Note: the PDK is modified. The flow below ran on IHP SG13G2 with a modified .lib file, in which the cells' delays, pin capacitances and power were randomly rescaled. The results are therefore not those of the original IHP SG13G2. The other PDK files (.lef, .gds, wire RC) are unchanged.

===== src/rtl/la32r_pkg.sv =====
// LA32R shared definitions: load-op encodings and MEM-stage FSM states.
`default_nettype none

package la32r_pkg;

    localparam logic [2:0] LD_B  = 3'b000;
    localparam logic [2:0] LD_H  = 3'b001;
    localparam logic [2:0] LD_W  = 3'b010;
    localparam logic [2:0] LD_BU = 3'b100;
    localparam logic [2:0] LD_HU = 3'b101;

    typedef enum logic [1:0] {
        MEM_IDLE = 2'b00,
        MEM_WAIT = 2'b01,
        MEM_HOLD = 2'b10
    } mem_state_e;

endpackage

`default_nettype wire


===== src/rtl/mem_stage_if.sv =====
// EX->MEM payload, data-SRAM response, MEM->WB payload and ID forwarding info.
`default_nettype none

interface mem_stage_if #(
    parameter int DW = 32,
    parameter int AW = 5
);
    logic          ex_to_mem_valid;
    logic          mem_allow_in;
    logic [31:0]   ex_pc;
    logic [DW-1:0] ex_result;
    logic          ex_is_load;
    logic [2:0]    ex_ld_op;
    logic [3:0]    ex_rf_we;
    logic [AW-1:0] ex_rf_waddr;
    logic          data_sram_data_ok;
    logic [DW-1:0] data_sram_rdata;
    logic          wb_allow_in;
    logic          to_wb_valid;
    logic [31:0]   pc_out;
    logic [3:0]    rf_we_out;
    logic [AW-1:0] rf_waddr_out;
    logic [DW-1:0] rf_wdata_out;
    logic          fwd_we;
    logic          fwd_block;

    modport master (
        output ex_to_mem_valid, ex_pc, ex_result, ex_is_load, ex_ld_op,
               ex_rf_we, ex_rf_waddr, data_sram_data_ok, data_sram_rdata, wb_allow_in,
        input  mem_allow_in, to_wb_valid, pc_out, rf_we_out, rf_waddr_out,
               rf_wdata_out, fwd_we, fwd_block
    );

    modport slave (
        input  ex_to_mem_valid, ex_pc, ex_result, ex_is_load, ex_ld_op,
               ex_rf_we, ex_rf_waddr, data_sram_data_ok, data_sram_rdata, wb_allow_in,
        output mem_allow_in, to_wb_valid, pc_out, rf_we_out, rf_waddr_out,
               rf_wdata_out, fwd_we, fwd_block
    );
endinterface

`default_nettype wire


===== src/rtl/mem_stage_load_align.sv =====
// Selects the addressed byte/half of a load response and sign/zero extends it.
`default_nettype none

module load_align
    import la32r_pkg::*;
#(
    parameter int DW = 32
) (
    input  logic [2:0]    ld_op_i,
    input  logic [1:0]    addr_i,
    input  logic [DW-1:0] rdata_i,
    output logic [DW-1:0] wdata_o
);
    logic [7:0]  byte_d;
    logic [15:0] half_d;

    always_comb begin
        byte_d  = rdata_i[8*addr_i +: 8];
        // addr_i[0] is ignored for halves; misaligned halves never reach here
        half_d  = rdata_i[16*addr_i[1] +: 16];
        wdata_o = rdata_i;
        case (ld_op_i)
            LD_B:    wdata_o = {{(DW-8){byte_d[7]}}, byte_d};
            LD_BU:   wdata_o = {{(DW-8){1'b0}}, byte_d};
            LD_H:    wdata_o = {{(DW-16){half_d[15]}}, half_d};
            LD_HU:   wdata_o = {{(DW-16){1'b0}}, half_d};
            default: wdata_o = rdata_i;
        endcase
    end
endmodule

`default_nettype wire


===== src/rtl/mem_stage.sv =====
// LA32R MEM stage: latches EX results, waits for load data, hands results to WB.
`default_nettype none

module mem_stage
    import la32r_pkg::*;
#(
    parameter int DW = 32,
    parameter int AW = 5
) (
    input  logic          clk,
    input  logic          reset,
    mem_stage_if.slave    bus
);
    logic          mem_valid_q;
    logic [31:0]   pc_q;
    logic [DW-1:0] result_q;
    logic          is_load_q;
    logic [2:0]    ld_op_q;
    logic [3:0]    rf_we_q;
    logic [AW-1:0] waddr_q;
    logic [DW-1:0] buf_q, buf_d;
    mem_state_e    state_q, state_d;

    logic          ready_go;
    logic          allow_in;
    logic          transfer;
    logic          load_in;
    logic [DW-1:0] rdata_sel;
    logic [DW-1:0] ld_wdata;

    always_comb begin
        ready_go = 1'b1;
        if (state_q == MEM_WAIT) ready_go = bus.data_sram_data_ok;
    end

    assign allow_in = !mem_valid_q || (ready_go && bus.wb_allow_in);
    assign transfer = mem_valid_q && ready_go && bus.wb_allow_in;
    assign load_in  = allow_in && bus.ex_to_mem_valid && bus.ex_is_load;

    always_comb begin
        state_d = state_q;
        buf_d   = buf_q;
        case (state_q)
            MEM_IDLE: if (load_in) state_d = MEM_WAIT;
            MEM_WAIT: begin
                if (bus.data_sram_data_ok) begin
                    if (bus.wb_allow_in) begin
                        state_d = load_in ? MEM_WAIT : MEM_IDLE;
                    end else begin
                        state_d = MEM_HOLD;
                        buf_d   = bus.data_sram_rdata;
                    end
                end
            end
            MEM_HOLD: if (transfer) state_d = load_in ? MEM_WAIT : MEM_IDLE;
            default:  state_d = MEM_IDLE;
        endcase
    end

    always_ff @(posedge clk or negedge reset) begin
        if (!reset) begin
            state_q     <= MEM_IDLE;
            buf_q       <= '0;
            mem_valid_q <= 1'b0;
            pc_q        <= '0;
            result_q    <= '0;
            is_load_q   <= 1'b0;
            ld_op_q     <= '0;
            rf_we_q     <= '0;
            waddr_q     <= '0;
        end else begin
            state_q <= state_d;
            buf_q   <= buf_d;
            if (allow_in) begin
                mem_valid_q <= bus.ex_to_mem_valid;
                if (bus.ex_to_mem_valid) begin
                    pc_q      <= bus.ex_pc;
                    result_q  <= bus.ex_result;
                    is_load_q <= bus.ex_is_load;
                    ld_op_q   <= bus.ex_ld_op;
                    rf_we_q   <= bus.ex_rf_we;
                    waddr_q   <= bus.ex_rf_waddr;
                end
            end
        end
    end

    // WAIT bypasses the live response; HOLD replays the captured word
    assign rdata_sel = (state_q == MEM_HOLD) ? buf_q : bus.data_sram_rdata;

    load_align #(.DW(DW)) u_load_align (
        .ld_op_i (ld_op_q),
        .addr_i  (result_q[1:0]),
        .rdata_i (rdata_sel),
        .wdata_o (ld_wdata)
    );

    assign bus.mem_allow_in = allow_in;
    assign bus.to_wb_valid  = mem_valid_q && ready_go;
    assign bus.pc_out       = pc_q;
    assign bus.rf_we_out    = mem_valid_q ? rf_we_q : 4'b0000;
    assign bus.rf_waddr_out = waddr_q;
    assign bus.rf_wdata_out = is_load_q ? ld_wdata : result_q;
    assign bus.fwd_we       = mem_valid_q && (|rf_we_q);
    assign bus.fwd_block    = mem_valid_q && (state_q == MEM_WAIT) && !bus.data_sram_data_ok;
endmodule

`default_nettype wire


===== src/flat_wrapper.sv =====
// flat-port wrapper written by rule: the top's interface ports become plain ports
module mem_stage_flat import la32r_pkg::*;
#(
    parameter int DW = 32,
    parameter int AW = 5
)
  (clk, reset, bus_ex_to_mem_valid, bus_ex_pc, bus_ex_result, bus_ex_is_load, bus_ex_ld_op, bus_ex_rf_we, bus_ex_rf_waddr, bus_data_sram_data_ok, bus_data_sram_rdata, bus_wb_allow_in, bus_mem_allow_in, bus_to_wb_valid, bus_pc_out, bus_rf_we_out, bus_rf_waddr_out, bus_rf_wdata_out, bus_fwd_we, bus_fwd_block);
  mem_stage_if #(.DW(DW), .AW(AW)) bus_i ();
  input  logic clk;
  input  logic reset;
  input wire logic [$bits(bus_i.ex_to_mem_valid)-1:0] bus_ex_to_mem_valid;
  input wire logic [$bits(bus_i.ex_pc)-1:0] bus_ex_pc;
  input wire logic [$bits(bus_i.ex_result)-1:0] bus_ex_result;
  input wire logic [$bits(bus_i.ex_is_load)-1:0] bus_ex_is_load;
  input wire logic [$bits(bus_i.ex_ld_op)-1:0] bus_ex_ld_op;
  input wire logic [$bits(bus_i.ex_rf_we)-1:0] bus_ex_rf_we;
  input wire logic [$bits(bus_i.ex_rf_waddr)-1:0] bus_ex_rf_waddr;
  input wire logic [$bits(bus_i.data_sram_data_ok)-1:0] bus_data_sram_data_ok;
  input wire logic [$bits(bus_i.data_sram_rdata)-1:0] bus_data_sram_rdata;
  input wire logic [$bits(bus_i.wb_allow_in)-1:0] bus_wb_allow_in;
  output wire logic [$bits(bus_i.mem_allow_in)-1:0] bus_mem_allow_in;
  output wire logic [$bits(bus_i.to_wb_valid)-1:0] bus_to_wb_valid;
  output wire logic [$bits(bus_i.pc_out)-1:0] bus_pc_out;
  output wire logic [$bits(bus_i.rf_we_out)-1:0] bus_rf_we_out;
  output wire logic [$bits(bus_i.rf_waddr_out)-1:0] bus_rf_waddr_out;
  output wire logic [$bits(bus_i.rf_wdata_out)-1:0] bus_rf_wdata_out;
  output wire logic [$bits(bus_i.fwd_we)-1:0] bus_fwd_we;
  output wire logic [$bits(bus_i.fwd_block)-1:0] bus_fwd_block;
  assign bus_i.ex_to_mem_valid = bus_ex_to_mem_valid;
  assign bus_i.ex_pc = bus_ex_pc;
  assign bus_i.ex_result = bus_ex_result;
  assign bus_i.ex_is_load = bus_ex_is_load;
  assign bus_i.ex_ld_op = bus_ex_ld_op;
  assign bus_i.ex_rf_we = bus_ex_rf_we;
  assign bus_i.ex_rf_waddr = bus_ex_rf_waddr;
  assign bus_i.data_sram_data_ok = bus_data_sram_data_ok;
  assign bus_i.data_sram_rdata = bus_data_sram_rdata;
  assign bus_i.wb_allow_in = bus_wb_allow_in;
  assign bus_mem_allow_in = bus_i.mem_allow_in;
  assign bus_to_wb_valid = bus_i.to_wb_valid;
  assign bus_pc_out = bus_i.pc_out;
  assign bus_rf_we_out = bus_i.rf_we_out;
  assign bus_rf_waddr_out = bus_i.rf_waddr_out;
  assign bus_rf_wdata_out = bus_i.rf_wdata_out;
  assign bus_fwd_we = bus_i.fwd_we;
  assign bus_fwd_block = bus_i.fwd_block;
  mem_stage #(.DW(DW), .AW(AW)) u_core (.clk(clk), .reset(reset), .bus(bus_i));
endmodule

===== config.mk =====
export PLATFORM = ihp-sg13g2
export DESIGN_NAME = mem_stage_flat
export DESIGN_NICKNAME = d
export VERILOG_FILES = /design/src/rtl/la32r_pkg.sv /design/src/rtl/mem_stage_if.sv /design/src/rtl/mem_stage_load_align.sv /design/src/rtl/mem_stage.sv /design/src/flat_wrapper.sv
export SDC_FILE = /design/constraint.sdc
export NUM_CORES = 1
export LEC_CHECK = 0
export ABC_CLOCK_PERIOD_IN_PS = 3080
export BUFFER_PORTS_ARGS = -buffer_cell sg13g2_buf_4
export CAP_MARGIN = 20
export CORE_MARGIN = 20
export CORE_UTILIZATION = 55
export CTS_CLUSTER_SIZE = 5
export DETAILED_ROUTE_END_ITERATION = 10
export LIB_FILES = /design/modified/sg13g2_stdcell_typ_1p20V_25C.lib
export PLACE_DENSITY_LB_ADDON = 0.3
export SETUP_SLACK_MARGIN = 0.2
export SLEW_MARGIN = 0
export SYNTH_ARGS = -nofsm -noshare
export SYNTH_HDL_FRONTEND = slang
export SYNTH_SLANG_ARGS = --single-unit

===== constraint.sdc =====
create_clock -name clk -period 3.08 [get_ports clk]
set_clock_uncertainty 0.15 [all_clocks]
set_input_delay 0.308 -clock clk [delete_from_list [all_inputs] [get_ports clk]]
set_output_delay 0.308 -clock clk [all_outputs]
set_load 0.01 [all_outputs]

===== ihp-sg13g2_excerpts/config.mk =====
# Excerpt of ihp-sg13g2/config.mk
# A value set with ?= is a default, which the design's own settings replace.
export DONT_USE_CELLS += \
sg13g2_lgcp_1 \
sg13g2_sighold \
sg13g2_slgcp_1 \
sg13g2_dfrbp_2
export IO_PLACER_V ?= Metal2
export IO_PLACER_H ?= Metal3
export CORE_MARGIN ?= 17.5
export PLACE_DENSITY ?= 0.65
export MIN_ROUTING_LAYER    ?= Metal2
export MAX_ROUTING_LAYER    ?= Metal5

===== ihp-sg13g2_excerpts/tech.lef =====
# Excerpt of ihp-sg13g2/lef/sg13g2_tech.lef
LAYER Metal2
  TYPE ROUTING ;
  DIRECTION VERTICAL ;
  PITCH 0.48 ;
  WIDTH 0.20 ;
END Metal2
LAYER Metal3
  TYPE ROUTING ;
  DIRECTION HORIZONTAL ;
  PITCH 0.42 ;
  WIDTH 0.20 ;
END Metal3
LAYER Metal4
  TYPE ROUTING ;
  DIRECTION VERTICAL ;
  PITCH 0.48 ;
  WIDTH 0.20 ;
END Metal4
LAYER Metal5
  TYPE ROUTING ;
  DIRECTION HORIZONTAL ;
  PITCH 0.42 ;
  WIDTH 0.20 ;
END Metal5
# Excerpt of ihp-sg13g2/lef/sg13g2_stdcell.lef
SITE CoreSite
  CLASS CORE ;
  SIZE 0.48 BY 3.78 ;
END CoreSite

===== ihp-sg13g2_excerpts/setRC.tcl =====
# Excerpt of ihp-sg13g2/setRC.tcl
# kohm/um and pF/um, for estimates until the routed wires are extracted.
set_layer_rc -layer Metal2 -resistance 2.53519E-03 -capacitance 1.69121E-04
set_layer_rc -layer Metal3 -resistance 1.54329E-03 -capacitance 1.82832E-04
set_layer_rc -layer Metal4 -resistance 6.31424E-04 -capacitance 1.66454E-04
set_layer_rc -layer Metal5 -resistance 6.84051E-04 -capacitance 8.57431E-05
set_wire_rc -signal -resistance 2.07259E-03 -capacitance 1.73072E-04
set_wire_rc -clock -resistance 2.48603E-03 -capacitance 1.44812E-04

===== ihp-sg13g2_excerpts/modified/cells.lib =====
/* modified .lib: these are not the original PDK's values */
/* An excerpt, not the whole library; the values are the modified ones that the flow read. Cells:
   for some kinds of gate, the type with the most instances after synthesis (run 1). It also covers
   part of the worst setup path after synthesis (run 1). Delay tables are given for some arcs of
   that path, cut to the rows and columns near its slews and loads. Of an arc's conditions, only
   those that set its delay on the path are kept. The other tables are samples, cut to their first
   index points. Other cells, attributes and tables are omitted. */
/* /design/modified/sg13g2_stdcell_typ_1p20V_25C.lib (modified) */
library (sg13g2_stdcell_typ_1p20V_25C) {
  delay_model : table_lookup;
  capacitive_load_unit (1,pf);
  leakage_power_unit : "1pW";
  time_unit : "1ns";
  voltage_unit : "1V";
  input_threshold_pct_fall : 50;
  input_threshold_pct_rise : 50;
  nom_voltage : 1.2;
  output_threshold_pct_fall : 50;
  output_threshold_pct_rise : 50;
  slew_lower_threshold_pct_fall : 20;
  slew_lower_threshold_pct_rise : 20;
  slew_upper_threshold_pct_fall : 80;
  slew_upper_threshold_pct_rise : 80;
  power_lut_template (POWER_7x7ds1) {
    variable_1 : input_transition_time;
    variable_2 : total_output_net_capacitance;
  }
  lu_table_template (TIMING_DELAY_7x7ds1) {
    variable_1 : input_net_transition;
    variable_2 : total_output_net_capacitance;
  }
  power_lut_template (passive_POWER_7x1ds1) {
    variable_1 : input_transition_time;
  }
  cell (sg13g2_a221oi_1) {
    area : 14.5152;
    cell_leakage_power : 244.677;
    pin (Y) {
      direction : "output";
      function : "!((A1*A2)+(B1*B2)+C1)";
      timing () {
        related_pin : "A1";
        timing_sense : negative_unate;
        timing_type : combinational;
        cell_rise (TIMING_DELAY_7x7ds1) {
          index_1 ("0.0186, 0.0966, 0.174");
          index_2 ("0.001, 0.0234");
          values ( \
            "0.0683456, 0.196704", \
            "0.0864877, 0.216192", \
            "0.099079, 0.230882" \
          );
        }
      }
    }
    pin (A1) {
      direction : "input";
      capacitance : 0.00222491;
      rise_capacitance : 0.00220594;
      fall_capacitance : 0.00224389;
    }
    pin (A2) {
      direction : "input";
      capacitance : 0.00225185;
      rise_capacitance : 0.00228807;
      fall_capacitance : 0.00221564;
    }
    pin (B1) {
      direction : "input";
      capacitance : 0.0021934;
      rise_capacitance : 0.00218716;
      fall_capacitance : 0.00219964;
    }
    pin (B2) {
      direction : "input";
      capacitance : 0.00226544;
      rise_capacitance : 0.00231394;
      fall_capacitance : 0.00221696;
    }
    pin (C1) {
      direction : "input";
      capacitance : 0.00214193;
      rise_capacitance : 0.00220003;
      fall_capacitance : 0.00208382;
    }
  }
  cell (sg13g2_and2_1) {
    area : 9.072;
    cell_leakage_power : 127.977;
    pin (X) {
      direction : "output";
      function : "(A*B)";
      timing () {
        related_pin : "A";
        timing_sense : positive_unate;
        timing_type : combinational;
        cell_rise (TIMING_DELAY_7x7ds1) {
          index_1 ("0.0186, 0.0966, 0.174");
          index_2 ("0.001, 0.0234, 0.039");
          values ( \
            "0.0563529, 0.11482, 0.151967", \
            "0.0837141, 0.143008, 0.180091", \
            "0.101669, 0.161666, 0.198941" \
          );
        }
      }
    }
    pin (A) {
      direction : "input";
      capacitance : 0.0022883;
      rise_capacitance : 0.00228993;
      fall_capacitance : 0.00228667;
    }
    pin (B) {
      direction : "input";
      capacitance : 0.00228251;
      rise_capacitance : 0.00233055;
      fall_capacitance : 0.00223447;
    }
  }
  cell (sg13g2_buf_1) {
    area : 7.2576;
    cell_leakage_power : 148.928;
    pin (X) {
      direction : "output";
      function : "A";
    }
    pin (A) {
      direction : "input";
      capacitance : 0.00153911;
      rise_capacitance : 0.00155906;
      fall_capacitance : 0.00151915;
    }
  }
  cell (sg13g2_buf_16) {
    area : 45.36;
    pin (X) {
      direction : "output";
      function : "A";
      timing () {
        related_pin : "A";
        timing_sense : positive_unate;
        timing_type : combinational;
        cell_rise (TIMING_DELAY_7x7ds1) {
          index_1 ("0.0186, 0.0966");
          index_2 ("0.001, 0.3744");
          values ( \
            "0.0464548, 0.107852", \
            "0.0776963, 0.140084" \
          );
        }
      }
    }
    pin (A) {
      direction : "input";
      capacitance : 0.0115939;
      rise_capacitance : 0.0117883;
      fall_capacitance : 0.0113995;
    }
  }
  cell (sg13g2_dfrbpq_1) {
    area : 48.9888;
    cell_leakage_power : 658.566;
    pin (Q) {
      direction : "output";
      function : "IQ";
      timing () {
        related_pin : "CLK";
        timing_sense : non_unate;
        timing_type : rising_edge;
        cell_rise (TIMING_DELAY_7x7ds1) {
          index_1 ("0.0186, 0.0966");
          index_2 ("0.001, 0.0234");
          values ( \
            "0.132865, 0.188323", \
            "0.164801, 0.220747" \
          );
        }
      }
    }
    pin (CLK) {
      direction : "input";
      capacitance : 0.00196647;
      rise_capacitance : 0.00210824;
      fall_capacitance : 0.00180108;
      internal_power () {
        rise_power (passive_POWER_7x1ds1) {
          index_1 ("0.0186, 0.0966, 0.174");
          values ( \
            "0.0141399, 0.0136454, 0.0136792" \
          );
        }
      }
    }
    pin (D) {
      direction : "input";
      capacitance : 0.00100793;
      rise_capacitance : 0.00100077;
      fall_capacitance : 0.0010151;
    }
    pin (RESET_B) {
      direction : "input";
      capacitance : 0.00361153;
      rise_capacitance : 0.00361858;
      fall_capacitance : 0.00360565;
    }
    ff (IQ,IQN) {
      clear : "RESET_B'";
      clocked_on : "CLK";
      next_state : "D";
    }
  }
  cell (sg13g2_inv_1) {
    area : 5.4432;
    cell_leakage_power : 82.5342;
    pin (Y) {
      direction : "output";
      function : "!(A)";
      timing () {
        related_pin : "A";
        timing_sense : negative_unate;
        timing_type : combinational;
        cell_rise (TIMING_DELAY_7x7ds1) {
          index_1 ("0.0186, 0.0966, 0.174");
          index_2 ("0.001, 0.0234, 0.039");
          values ( \
            "0.0176856, 0.0730113, 0.110198", \
            "0.0342567, 0.109546, 0.148214", \
            "0.042535, 0.138486, 0.181664" \
          );
        }
      }
    }
    pin (A) {
      direction : "input";
      capacitance : 0.00289612;
      rise_capacitance : 0.00294839;
      fall_capacitance : 0.00284387;
    }
  }
  cell (sg13g2_mux2_1) {
    area : 18.144;
    cell_leakage_power : 229.095;
    pin (X) {
      direction : "output";
      function : "(!S*A0)+(S*A1)";
      internal_power () {
        related_pin : "S";
        rise_power (POWER_7x7ds1) {
          index_1 ("0.0186, 0.0966");
          index_2 ("0.001, 0.0234, 0.039");
          values ( \
            "0.00753372, 0.00784962, 0.00787244", \
            "0.00745791, 0.00775779, 0.00780626" \
          );
        }
      }
    }
    pin (A0) {
      direction : "input";
      capacitance : 0.00275274;
      rise_capacitance : 0.00279478;
      fall_capacitance : 0.0027107;
    }
    pin (A1) {
      direction : "input";
      capacitance : 0.00285576;
      rise_capacitance : 0.00289763;
      fall_capacitance : 0.0028139;
    }
    pin (S) {
      direction : "input";
      capacitance : 0.00499981;
      rise_capacitance : 0.00504562;
      fall_capacitance : 0.00495399;
    }
  }
  cell (sg13g2_mux2_2) {
    area : 19.9584;
    pin (X) {
      direction : "output";
      function : "(!S*A0)+(S*A1)";
      timing () {
        related_pin : "S";
        timing_sense : negative_unate;
        timing_type : combinational;
        when : "(A0 * !A1)";
        cell_fall (TIMING_DELAY_7x7ds1) {
          index_1 ("0.0186, 0.0966, 0.174");
          index_2 ("0.001, 0.0468");
          values ( \
            "0.134366, 0.200385", \
            "0.162386, 0.228617", \
            "0.180284, 0.246352" \
          );
        }
      }
    }
    pin (A0) {
      direction : "input";
      capacitance : 0.00274436;
      rise_capacitance : 0.00278343;
      fall_capacitance : 0.00270527;
    }
    pin (A1) {
      direction : "input";
      capacitance : 0.00284652;
      rise_capacitance : 0.00288573;
      fall_capacitance : 0.0028073;
    }
    pin (S) {
      direction : "input";
      capacitance : 0.00499176;
      rise_capacitance : 0.00503771;
      fall_capacitance : 0.00494579;
    }
  }
  cell (sg13g2_nand2_1) {
    area : 7.2576;
    cell_leakage_power : 97.4947;
    pin (Y) {
      direction : "output";
      function : "!(A*B)";
      internal_power () {
        related_pin : "B";
        rise_power (POWER_7x7ds1) {
          index_1 ("0.0186, 0.0966");
          index_2 ("0.001, 0.0234");
          values ( \
            "0.00224424, 0.00241398", \
            "0.00206872, 0.00225736" \
          );
        }
      }
    }
    pin (A) {
      direction : "input";
      capacitance : 0.00210673;
      rise_capacitance : 0.00213718;
      fall_capacitance : 0.00207628;
    }
    pin (B) {
      direction : "input";
      capacitance : 0.00217403;
      rise_capacitance : 0.0022601;
      fall_capacitance : 0.00208795;
    }
  }
  cell (sg13g2_nand3_1) {
    area : 9.072;
    pin (Y) {
      direction : "output";
      function : "!(A*B*C)";
      timing () {
        related_pin : "A";
        timing_sense : negative_unate;
        timing_type : combinational;
        cell_fall (TIMING_DELAY_7x7ds1) {
          index_1 ("0.0186, 0.0966, 0.174");
          index_2 ("0.001, 0.0234, 0.039");
          values ( \
            "0.0373402, 0.153207, 0.23231", \
            "0.0590075, 0.184519, 0.264073", \
            "0.0727882, 0.21448, 0.295608" \
          );
        }
      }
    }
    pin (A) {
      direction : "input";
      capacitance : 0.00210223;
      rise_capacitance : 0.00212849;
      fall_capacitance : 0.00207597;
    }
    pin (B) {
      direction : "input";
      capacitance : 0.00219693;
      rise_capacitance : 0.00227388;
      fall_capacitance : 0.00211997;
    }
    pin (C) {
      direction : "input";
      capacitance : 0.00217479;
      rise_capacitance : 0.00226318;
      fall_capacitance : 0.00208641;
    }
  }
  cell (sg13g2_nor2_1) {
    area : 7.2576;
    cell_leakage_power : 104.484;
    pin (Y) {
      direction : "output";
      function : "!(A+B)";
    }
    pin (A) {
      direction : "input";
      capacitance : 0.00279743;
      rise_capacitance : 0.00277121;
      fall_capacitance : 0.00282365;
    }
    pin (B) {
      direction : "input";
      capacitance : 0.00268554;
      rise_capacitance : 0.00275335;
      fall_capacitance : 0.00261771;
    }
  }
  cell (sg13g2_nor3_2) {
    area : 16.3296;
    pin (Y) {
      direction : "output";
      function : "!(A+B+C)";
      timing () {
        related_pin : "C";
        timing_sense : negative_unate;
        timing_type : combinational;
        cell_rise (TIMING_DELAY_7x7ds1) {
          index_1 ("0.0186, 0.0966");
          index_2 ("0.001, 0.0468");
          values ( \
            "0.0509277, 0.278879", \
            "0.0764801, 0.311123" \
          );
        }
      }
    }
    pin (A) {
      direction : "input";
      capacitance : 0.00529891;
      rise_capacitance : 0.0052384;
      fall_capacitance : 0.00535943;
    }
    pin (B) {
      direction : "input";
      capacitance : 0.00529166;
      rise_capacitance : 0.00529014;
      fall_capacitance : 0.00529316;
    }
    pin (C) {
      direction : "input";
      capacitance : 0.0051261;
      rise_capacitance : 0.0052837;
      fall_capacitance : 0.0049685;
    }
  }
  cell (sg13g2_o21ai_1) {
    area : 9.072;
    cell_leakage_power : 191.226;
    pin (Y) {
      direction : "output";
      function : "!((A1+A2)*B1)";
      timing () {
        related_pin : "A1";
        timing_sense : negative_unate;
        timing_type : combinational;
        cell_rise (TIMING_DELAY_7x7ds1) {
          index_1 ("0.0186, 0.0966");
          index_2 ("0.001, 0.0234, 0.039");
          values ( \
            "0.0447838, 0.14983, 0.221759", \
            "0.0638834, 0.171541, 0.24366" \
          );
        }
      }
    }
    pin (A1) {
      direction : "input";
      capacitance : 0.00286582;
      rise_capacitance : 0.00294455;
      fall_capacitance : 0.00278708;
    }
    pin (A2) {
      direction : "input";
      capacitance : 0.00283951;
      rise_capacitance : 0.00299841;
      fall_capacitance : 0.00268061;
    }
    pin (B1) {
      direction : "input";
      capacitance : 0.00272819;
      rise_capacitance : 0.00280468;
      fall_capacitance : 0.00265169;
    }
  }
  cell (sg13g2_or4_1) {
    area : 14.5152;
    cell_leakage_power : 134.038;
    pin (X) {
      direction : "output";
      function : "(A+B+C+D)";
      timing () {
        related_pin : "A";
        timing_sense : positive_unate;
        timing_type : combinational;
        cell_rise (TIMING_DELAY_7x7ds1) {
          index_1 ("0.0186, 0.0966");
          index_2 ("0.001, 0.0234, 0.039");
          values ( \
            "0.074305, 0.15091, 0.199514", \
            "0.121693, 0.19813, 0.24675" \
          );
        }
      }
    }
    pin (A) {
      direction : "input";
      capacitance : 0.00219967;
      rise_capacitance : 0.00221087;
      fall_capacitance : 0.00218848;
    }
    pin (B) {
      direction : "input";
      capacitance : 0.00212258;
      rise_capacitance : 0.00215241;
      fall_capacitance : 0.00209275;
    }
    pin (C) {
      direction : "input";
      capacitance : 0.00209473;
      rise_capacitance : 0.00213806;
      fall_capacitance : 0.00205141;
    }
    pin (D) {
      direction : "input";
      capacitance : 0.00202495;
      rise_capacitance : 0.00211358;
      fall_capacitance : 0.00193631;
    }
  }
}

The following results are with the modified .lib, not the original.
### The excerpt's cells in the synthesized netlist (run 1)

Cells by type
* mux2_1: number 145, total area 2630.9 µm²
* dfrbpq_1: number 112, total area 5486.7 µm²
* nand2_1: number 33, total area 239.5 µm²
* buf_1: number 20, total area 145.2 µm²
* o21ai_1: number 19, total area 172.4 µm²
* nor2_1: number 19, total area 137.9 µm²
* inv_1: number 19, total area 103.4 µm²
* nand3_1: number 17, total area 154.2 µm²
* a221oi_1: number 14, total area 203.2 µm²
* and2_1: number 9, total area 81.6 µm²
* nor3_2: number 3, total area 49.0 µm²
* buf_16: number 2, total area 90.7 µm²
* mux2_2: number 1, total area 20.0 µm²
* or4_1: number 1, total area 14.5 µm²
* types not in the excerpt (12): number 60, total area 614.7 µm²
* all cells: number 474, total area 10143.9 µm²

### Worst setup path after synthesis (run 1), arc by arc

OpenSTA, ideal clock, no wires.

* path type: register -> output
* launch clock arrival: 0.0000 ns

Arc by arc
* dfrbpq_1: arc CLK to Q, edges rise to rise, input transition 0.0000 ns, fanout 4, output load 0.0098 pF, cell delay 0.1471 ns, output arrival 0.1471 ns
* nand2b_1: arc A_N to Y, edges rise to rise, input transition 0.0434 ns, fanout 1, output load 0.0026 pF, cell delay 0.0574 ns, output arrival 0.2045 ns
* buf_4: arc A to X, edges rise to rise, input transition 0.0226 ns, fanout 5, output load 0.0220 pF, cell delay 0.0748 ns, output arrival 0.2793 ns
* mux2_2: arc S to X, edges rise to fall, input transition 0.0325 ns, fanout 4, output load 0.0113 pF, cell delay 0.1543 ns, output arrival 0.4336 ns
* nor3_2: arc C to Y, edges fall to rise, input transition 0.0411 ns, fanout 2, output load 0.0049 pF, cell delay 0.0780 ns, output arrival 0.5116 ns
* or4_1: arc A to X, edges rise to rise, input transition 0.0777 ns, fanout 1, output load 0.0059 pF, cell delay 0.1270 ns, output arrival 0.6386 ns
* buf_8: arc A to X, edges rise to rise, input transition 0.0426 ns, fanout 6, output load 0.0321 pF, cell delay 0.0662 ns, output arrival 0.7048 ns
* buf_16: arc A to X, edges rise to rise, input transition 0.0252 ns, fanout 10, output load 0.0233 pF, cell delay 0.0528 ns, output arrival 0.7576 ns
* nand3_1: arc A to Y, edges rise to fall, input transition 0.0167 ns, fanout 1, output load 0.0028 pF, cell delay 0.0462 ns, output arrival 0.8037 ns
* mux2_1: arc A1 to X, edges fall to fall, input transition 0.0437 ns, fanout 1, output load 0.0100 pF, cell delay 0.1154 ns, output arrival 0.9191 ns

* arrival time: 0.9191 ns
* data required time: 2.6220 ns
* slack: 1.7029 ns

The following results are with the modified .lib, not the original.
==> results.toml, run 1 <==
[logic_synthesis]
synth_common_cells = "mux2_1, dfrbpq_1, nand2_1"
synth.distinct_cells = 26
yosys-top-cells-area = "dfrbpq_1, mux2_1, nand2_1, a221oi_1, o21ai_1"
synthFlopType = "dfrbpq_1"
synthesis.nets = 588
synth_area_leader_cell = "dfrbpq_1"
synthCells = 474
synth_area_mm2 = 0.01014
synth.avg_cell_area_um2 = 21.40
synth_most_common_cell = "mux2_1"
ys_warn_count = 1
ys_seq_area_share_pct = 54.09
synth_top_area_share_pct = 54.09
ys_ff_latch = 112

[global_route]
grt_pass1_vias = 4769
gr-usage-all-layers_pct = 10.21
grt_pass1_wl_mm = 35.16
antenna_found_initial = 0
grt_max_degree = 17
grt_overflow_total = 0

[routing]
vias = 4368
firstDrtPassIters = 4
wl_mm = 22.86
first_iter_violations = 170
avgRoutedWirePerCell_um = 32.56
vias_per_cell = 6.222
drc = 0
antenna_left = 0
metal3_length_mm = 10.54
wl_metal2_mm = 11.57
wl_metal4_um = 735

[final_layout]
diodes = 0
final_layout_size_suffix_gt1_share_pct = 30.48
multi_input_area_mm2 = 0.004133
register_area_mm2 = 0.005487
syn2layout_area_growth_pct = 31.23
fin_nets = 818
nFillCells = 707
fin_cells = 702

[placement]
dp_cells = 685
port_buffers = 190
hpwl_mm = 19.34
place_congestion = 0.6113

[floorplanning]
die_x_um = 175.8
start_util_pct = 56.65
io_pins = 191
taps = 0
rows = 35
core_mm2 = 0.01791
fp.dieH_um = 175.8
dieArea_mm2 = 0.03091

[power_and_ir_drop]
power_density_mw_per_mm2 = 358.4
clockPowerShare_pct = 13.5
vdd_drop_max_mv = 2.091
power_leakage_nw = 403.4
p_sw_mw = 0.7558
seq_power_share_pct = 67.3
p_int_mw = 4.015
p_total_mw = 4.772
switching_share_pct = 15.84
combPwrFrac_pct = 19.2

[clock_tree]
cts_resized = 0
cts-buffers-inserted = 17
postCtsSetupBuffers = 0
cts_hold_buf = 0
cts_sinks = 112
clock_latency_ns = 0.24
htreeDepth = 4
cts_tree = "done"
clk_pin_slew_worst_paths_ns = 0.03
cts_buffer_depth = 2
cts_root_buffer = "buf_4"

[sta]
worstMarginPinSlew_ns = 0.5002
slew_headroom_pct = 80.05
fmax_mhz = 476.9
rsz0062_at_grt = "false"
hold_viol_final = 0
fin_hold_ws_ns = 0.04258
setup-violations-final = 0
fin_crit_sh_pct = 68.08
drv_slew = 0
layout_min_cycle_time_ns = 2.097
drv_fanout = 1
fin_tns_setup_ns = 0

[setup_path]
worstPathMaxFanout = 8
setup.worst_path.start_class = "flop"
cp.arrival_ns = 1.64
critPathKind = "reg -> out"
required_ns = 2.62
end_kind = "output port"

[status]
outcome = "finished with violations"
violations = "fanout limit"

[job]
drv_cap = 0

[worst_hold_path]
hp-class = "in -> reg"
==> per-layer routing <==
| metal | track usage, % | part of all wire (%) | vias to the layer above |
|---|---|---|---|
| Metal5 | 0 | 0.061 | - |
| Metal4 | 0.2200 | 3.2 | 2 |
| Metal3 | 16.31 | 46 | 93 |
| Metal1 | - | - | 2225 |
| Metal2 | 25.41 | 51 | 2048 |
==> power by group through the flow <==
stage	Combinational, mW	Sequential [mW]	Clock, mW
2_1_floorplan	0.477	3.19	0
3_3_place_gp	0.900	3.21	0
3_5_place_dp	0.923	3.22	0
4_1_cts	0.926	3.21	0.662
5_1_grt	0.998	3.24	0.706
6_report	0.917	3.21	0.645
==> cells by family (layout without fill, tap and decap cells) <==
group	Yosys count	after routing	share of synthesized area [%]
buffers and inverters	58	286	5.169
DFF	112	112	54.09
muxes	146	146	26.13
AOI/OAI and AO/OA	56	56	6.059
and+or+nand+nor	102	102	8.550
==> worst max-delay path, cell delays in order, from the launching register on <==
cell	delay (ns)
dfrbpq_1	0.16
nand2b_1	0.23
mux2_2	0.19
nor3_2	0.11
or4_1	0.18
buf_1	0.13
buf_1	0.13
nand3_1	0.09
mux2_1	0.11
buf_4	0.07
==> cells in the final DEF (no fill, tap or decap), types with 8 or more instances in the layout <==
cell / instances
a21oi_1: 9
a221oi_1: 14
a22oi_1: 11
and2_1: 9
buf_1: 58
buf_4: 191
buf_8: 16
dfrbpq_1: 112
inv_1: 19
mux2_1: 145
nand2_1: 33
nand3_1: 17
nor2_1: 19
nor3_1: 8
o21ai_1: 19
==> per-stage QoR <==
step	instance area, µm²	util (%)	setup slack, ns
global placement	12920	72.15	1.363
detailed placement	12920	72.15	1.274
global route	13310	74.34	0.8332
floorplan	10140	-	1.703
CTS	13310	74.34	0.9960
finish	13310	74.34	0.9830
==> final cells by class <==
type	instances	area share, %
inverter	19	0.7769
multi-input combinational	304	31.05
clock buffer	17	2.944
timing repair buffer	250	24.02
sequential	112	41.22
==> final timing paths <==
kind / from / to / slack, ns / depth (start not counted)
worst min-delay path: bus_ex_result[10] / u_core.result_q[10] / 0.04 / 3
max in group asynchronous: reset / u_core.result_q[31] / 1.95 / 6
min in group asynchronous: reset / u_core.bus.pc_out[8] / 0.09 / 1
worst max register to register: u_core.state_q[1] / u_core.result_q[13] / 1.45 / 11
worst max-delay path: u_core.state_q[0] / bus_rf_wdata_out[29] / 0.98 / 9
worst min register to register: u_core.result_q[14] / u_core.result_q[14] / 0.09 / 2
==> state kept, by name, summed over array words and instances (netlist names) <==
signal                   cells
u_core.buf_q                32
u_core.bus.pc_out           32
u_core.bus.rf_waddr_out      5
u_core.is_load_q             1
u_core.ld_op_q               3
u_core.mem_valid_q           1
u_core.result_q             32
u_core.rf_we_q               4
u_core.state_q               2
Power figures use the tool's default switching activity.
==> run 2: changes to the inputs <==
ABC_CLOCK_PERIOD_IN_PS = 1800   (was 3080)
CORE_UTILIZATION = 47   (was 55)
clock period = 1.8 ns   (was 3.08 ns; I/O delays follow)
The following results are with the modified .lib, not the original.
==> run 2 against run 1 <==
Effect of this change:
- the flow still finishes with violations (fanout limit)
- sequential power up 71%
- highest routed layer is now Metal4
- setup slack worse by 0.83 ns
- sequential share of layout area down 6.4 points
- cell count up 18%
- largest cell class unchanged
==> results.toml, run 2 (same netlist as run 1, synthesis figures left out) <==
[status]
outcome = "finished with violations"
violations = "fanout limit"

[placement]
hpwl_mm = 20.08
place_congestion = 0.5929
port_buffers = 190

[sta]
slew_headroom_pct = 80.50
hold_viol_final = 0
fin_crit_sh_pct = 91.61
fin_tns_setup_ns = 0
layout_min_cycle_time_ns = 1.649
worstMarginPinSlew_ns = 0.4891
drv_slew = 0
drv_fanout = 1
fin_hold_ws_ns = 0.03089
rsz0062_at_grt = "true"
fmax_mhz = 606.4
setup-violations-final = 0

[clock_tree]
cts_buffer_depth = 2
clk_pin_slew_worst_paths_ns = 0.02
cts_root_buffer = "buf_8"
cts_sinks = 112
clock_latency_ns = 0.20
htreeDepth = 4
cts_tree = "done"
cts-buffers-inserted = 17

[worst_hold_path]
hp-start = "bus_wb_allow_in"
min_to = "u_core.state_q[1]"
whs_path_depth = 3
hp-class = "in -> reg"

[power_and_ir_drop]
clockPowerShare_pct = 20.0
p_sw_mw = 1.471
p_int_mw = 7.737
seq_power_share_pct = 59.7
switching_share_pct = 15.97
power_leakage_nw = 518.0
vdd_drop_max_mv = 9.836
combPwrFrac_pct = 20.3
power_density_mw_per_mm2 = 583.5

[final_layout]
layout_commonest_cell = "buf_4"
diodes = 0
fin_nets = 947
syn2layout_area_growth_pct = 55.57
final_cell_mix = "buf_4, mux2_1, dlygate4sd3_1, dfrbpq_1, buf_1"
final_layout_size_suffix_gt1_share_pct = 27.32
nFillCells = 760
multi_input_area_mm2 = 0.004140
register_area_mm2 = 0.005490

[setup_path]
cp_common_cell = "buf_8"
reg2reg_to = "u_core.bus.rf_waddr_out[0]"
end_kind = "output port"
path_cells = "nand2b_2 -> buf_1 -> mux2_2 -> o21ai_1 -> or4_1 -> buf_8 -> buf_8 -> nand3_1 -> mux2_1 -> buf_4"
critPathMaxStageDelay_ns = 0.27
worstPathMaxFanout = 6
required_ns = 1.47
critPathKind = "reg -> out"
reg2reg_from = "u_core.state_q[0]"
cp_slowest_cell = "or4_1"
r2r_cells = 8
timing.critical_path.buf_inv = 4
critical_path.top_delay_family = "simple AND/OR/NAND/NOR gates"
cp.arrival_ns = 1.32
setup.worst_path.start_class = "flop"
r2r_setup_slack_ns = 0.36

[floorplanning]
dieArea_mm2 = 0.03494
taps = 0
io_pins = 191
rows = 38
die_x_um = 186.9
core_mm2 = 0.02103
fp.dieH_um = 186.9
start_util_pct = 48.24

[global_route]
grt_pass1_vias = 5430
antenna_found_initial = 0
gr-usage-all-layers_pct = 10.30
grt_overflow_total = 0
grt_max_degree = 17
grt_pass1_wl_mm = 39.78

[routing]
vias = 4910
antenna_left = 0
wl_mm = 26.85
avgRoutedWirePerCell_um = 32.31
vias_per_cell = 5.909
firstDrtPassIters = 4
drc = 0
first_iter_violations = 310

[job]
drv_cap = 0
## run 2: cell types whose count changed in the layout (fill, tap and decap cells not counted), moves of 2 or more
cell / before / now
dlygate4sd3_1: 0 / 110
buf_8: 16 / 14
buf_2: 2 / 5
buf_16: 0 / 16
buf_4: 191 / 183
dfrbpq_2: 0 / 2
buf_1: 58 / 68
dfrbpq_1: 112 / 110
## run 2: layout make-up
class	instances	area share (%)
multi-input combinational	304	26.24
timing repair buffer	379	33.57
clock buffer	17	4.748
inverter	19	0.6553
sequential	112	34.79
## run 2: metrics by stage
stage / util, % / worst slack, ns / cells / instance area [µm²] / power, mW
CTS: 74.31 / 0.1501 / 824 / 15630 / 9.160
floorplan: - / 0.5509 / 474 / 10140 / 6.275
global route: 75.05 / 0.07423 / 831 / 15780 / 9.475
detailed placement: 61.58 / 0.2570 / 689 / 12950 / 7.114
finish: 75.05 / 0.1510 / 831 / 15780 / 9.208
global placement: 61.58 / 0.3017 / 689 / 12950 / 7.071
## run 2: per-layer routing
layer	track usage, %	wire length [µm]	up-vias
Metal4	0.4030	805	0
Metal3	16.27	11910	117
Metal1	-	-	2481
Metal5	0	0	-
Metal2	25.61	14130	2312
## run 2: how the worst max path moves through the flow
stage / depth (start not counted) / to / slack, ns / startpoint
after floorplan: 9 / bus_rf_wdata_out[29] / 0.55 / u_core.state_q[0]
after global placement: 8 / bus_rf_wdata_out[30] / 0.30 / u_core.state_q[0]
after detailed placement: 8 / bus_rf_wdata_out[30] / 0.26 / u_core.state_q[0]
after CTS: 9 / bus_rf_wdata_out[20] / 0.15 / u_core.state_q[0]
after global routing: 10 / bus_rf_wdata_out[18] / 0.07 / u_core.state_q[0]
final: 10 / bus_rf_wdata_out[20] / 0.15 / u_core.state_q[0]
## run 2: what timing repair did
action,in CTS,in global routing
hold buffers,110,0
pin swaps,6,3
endpoints found under the setup margin,29,32
gates resized for setup,12,14
setup buffers,8,7
hold endpoints to repair,111,0
## run 2: tightest hold or removal path, cell delays in order
cell	delay [ns]
buf_4	0.06
a21oi_1	0.04
a21o_1	0.07
## run 2: power groups by stage
stage | combinational, mW | clock [mW] | sequential, mW
3_5_place_dp | 1.60 | 0 | 5.51
6_report | 1.87 | 1.84 | 5.50
5_1_grt | 2.00 | 1.93 | 5.55
4_1_cts | 1.80 | 1.86 | 5.50
2_1_floorplan | 0.816 | 0 | 5.46
3_3_place_gp | 1.57 | 0 | 5.50
==> run 3: changes to the inputs <==
==> constraint.sdc (replaced) <==
create_clock -name clk -period 1.8 [get_ports clk]
set_clock_uncertainty 0.15 [all_clocks]
set_input_delay 0.27 -clock clk [delete_from_list [all_inputs] [get_ports clk]]
set_output_delay 0.27 -clock clk [all_outputs]
set_load 0.01 [all_outputs]
The following results are with the modified .lib, not the original.
==> run 3 against run 2 <==
Effect of this change:
- the flow still finishes with violations (fanout limit)
- setup slack lost 0.096 ns
- non-clock buffer count shrank 111
- sequential power is essentially flat
- critical path depth is the same
- maximum frequency shrank 5.5%
- cell count shrank 13%
- count of clock-buffer cells in the layout is the same
- via count shrank 11%
- sequential share of layout area grew 4.1 points
- largest power group unchanged
==> results.toml, run 3 (same netlist as run 1, synthesis figures left out) <==
[status]
outcome = "finished with violations"
violations = "fanout limit"

[global_route]
grt_busiest_layer = "Metal2"
grt_pass1_vias = 4942
antenna_found_initial = 0
grt_overflow_total = 0
grt_pass1_wl_mm = 35.87
grt_max_degree = 17
grtUsagemetal4_pct = 0.05200
gr-usage-all-layers_pct = 9.397
grtUsagemetal3_pct = 15.76
grt_use_metal2_pct = 22.47

[sta]
drv_fanout = 1
fmax_mhz = 573.1
drv_slew = 0
setup-violations-final = 0
hold_viol_final = 0
layout_min_cycle_time_ns = 1.745
fin_tns_setup_ns = 0
fin_crit_sh_pct = 96.94
slew_headroom_pct = 81.25
worstMarginPinSlew_ns = 0.4701
rsz0062_at_grt = "true"

[routing]
wl_mm = 24.08
metal3_length_mm = 11.38
first_iter_violations = 250
antenna_left = 0
drc = 0
wl_metal2_mm = 12.14
vias_per_cell = 6.083
vias = 4380
wl_metal4_um = 558
avgRoutedWirePerCell_um = 33.45
firstDrtPassIters = 4

[setup_path]
critPathKind = "reg -> out"
critPathMaxStageDelay_ns = 0.27
setup.worst_path.start_class = "flop"
path_cells = "nand2b_2 -> buf_1 -> mux2_2 -> o21ai_1 -> or4_1 -> buf_8 -> buf_1 -> buf_8 -> a22oi_1 -> buf_4"
worstPathMaxFanout = 8
cp_slowest_cell = "or4_1"
cp.arrival_ns = 1.32
r2r_cells = 8
critical_path.top_delay_family = "buffers and inverters"
timing.critical_path.buf_inv = 5
worst-path-stages = 10
end_kind = "output port"
required_ns = 1.38

[clock_tree]
cts_sinks = 112
cts_root_buffer = "buf_8"
htreeDepth = 4
clock_latency_ns = 0.20
cts_hold_buf = 0
clk_pin_slew_worst_paths_ns = 0.02
cts_tree = "done"
cts_buffer_depth = 2
cts-buffers-inserted = 17

[power_and_ir_drop]
p_int_mw = 7.677
p_sw_mw = 1.422
switching_share_pct = 15.63
p_total_mw = 9.099
seq_power_share_pct = 60.4
combPwrFrac_pct = 19.4
clockPowerShare_pct = 20.2
vdd_drop_max_mv = 12.81
power_density_mw_per_mm2 = 644.2
power_leakage_nw = 537.1

[final_layout]
diodes = 0
final_layout_size_suffix_gt1_share_pct = 32.22
fin_cells = 720
fin_nets = 836
final_cell_mix = "buf_4, mux2_1, dfrbpq_1, buf_1, nand2_1"
layout_commonest_cell = "buf_4"
syn2layout_area_growth_pct = 39.24

[placement]
port_buffers = 190
place_congestion = 0.5903
dp_cells = 691
hpwl_mm = 20.00

[floorplanning]
io_pins = 191
dieArea_mm2 = 0.03494
start_util_pct = 48.24
fp.dieH_um = 186.9
rows = 38
die_x_um = 186.9
taps = 0
core_mm2 = 0.02103

[job]
drv_cap = 0

[worst_hold_path]
whs_path_depth = 3
hp-class = "in -> reg"
run 3: path summary, 6_finish.rpt:
kind	from	endpoint	slack (ns)
worst max register to register	u_core.state_q[0]	u_core.bus.pc_out[9]	0.39
worst max-delay path	u_core.state_q[0]	bus_rf_wdata_out[10]	0.06
worst min register to register	u_core.result_q[9]	u_core.result_q[9]	0.08
min in group asynchronous	reset	u_core.buf_q[11]	0.18
max in group asynchronous	reset	u_core.buf_q[20]	0.93
worst min-delay path	bus_ex_result[8]	u_core.result_q[8]	0.04
run 3: metrics by stage:
step / setup slack, ns / hold slack (ns) / area (µm²) / util (%)
after floorplan: 0.4609 / 0.06861 / 10140 / -
after global placement: 0.2498 / 0.07872 / 12960 / 61.65
after detailed placement: 0.2032 / 0.08088 / 12960 / 61.65
after CTS: 0.1080 / 0.02441 / 13980 / 66.50
after global routing: -0.003161 / 0.02631 / 14130 / 67.17
final: 0.05514 / 0.04016 / 14130 / 67.17
run 3: timing repair:
| action | 4_1_cts | 5_1_grt |
|---|---|---|
| hold endpoints to repair | 0 | 0 |
| gates resized for setup | 29 | 14 |
| pin swaps | 3 | 4 |
| setup buffers | 8 | 4 |
| gates cloned | 0 | 0 |
| setup endpoints to repair | 31 | 32 |
run 3: power by group through the flow:
| stage | Clock, mW | Sequential [mW] | Combinational [mW] |
|---|---|---|---|
| 6_report | 1.84 | 5.50 | 1.76 |
| 2_1_floorplan | 0 | 5.46 | 0.816 |
| 5_1_grt | 1.94 | 5.54 | 1.90 |
| 3_5_place_dp | 0 | 5.51 | 1.60 |
| 3_3_place_gp | 0 | 5.50 | 1.57 |
| 4_1_cts | 1.87 | 5.50 | 1.73 |
run 3: final cells by class:
class,instances,area [µm²]
clock buffers,17,749.3
fillers,926,6904
inverters,19,105.2
multi-input cells,304,4160
flip-flops and latches,112,5490
repair buffers,268,3620
run 3: routing by layer:
| metal | up-vias | part of all wire (%) |
|---|---|---|
| Metal2 | 2032 | 50 |
| Metal1 | 2266 | - |
| Metal4 | 0 | 2.3 |
| Metal3 | 82 | 47 |
| Metal5 | - | 0 |
run 3: worst register-to-register path: stages (launching register included):
cell and delay [ns]:
dfrbpq_2 0.15, buf_1 0.07, nand2b_1 0.05, nor2_1 0.07, o21ai_1 0.09, and2_1 0.19
buf_1 0.19, buf_1 0.20, mux2_1 0.17
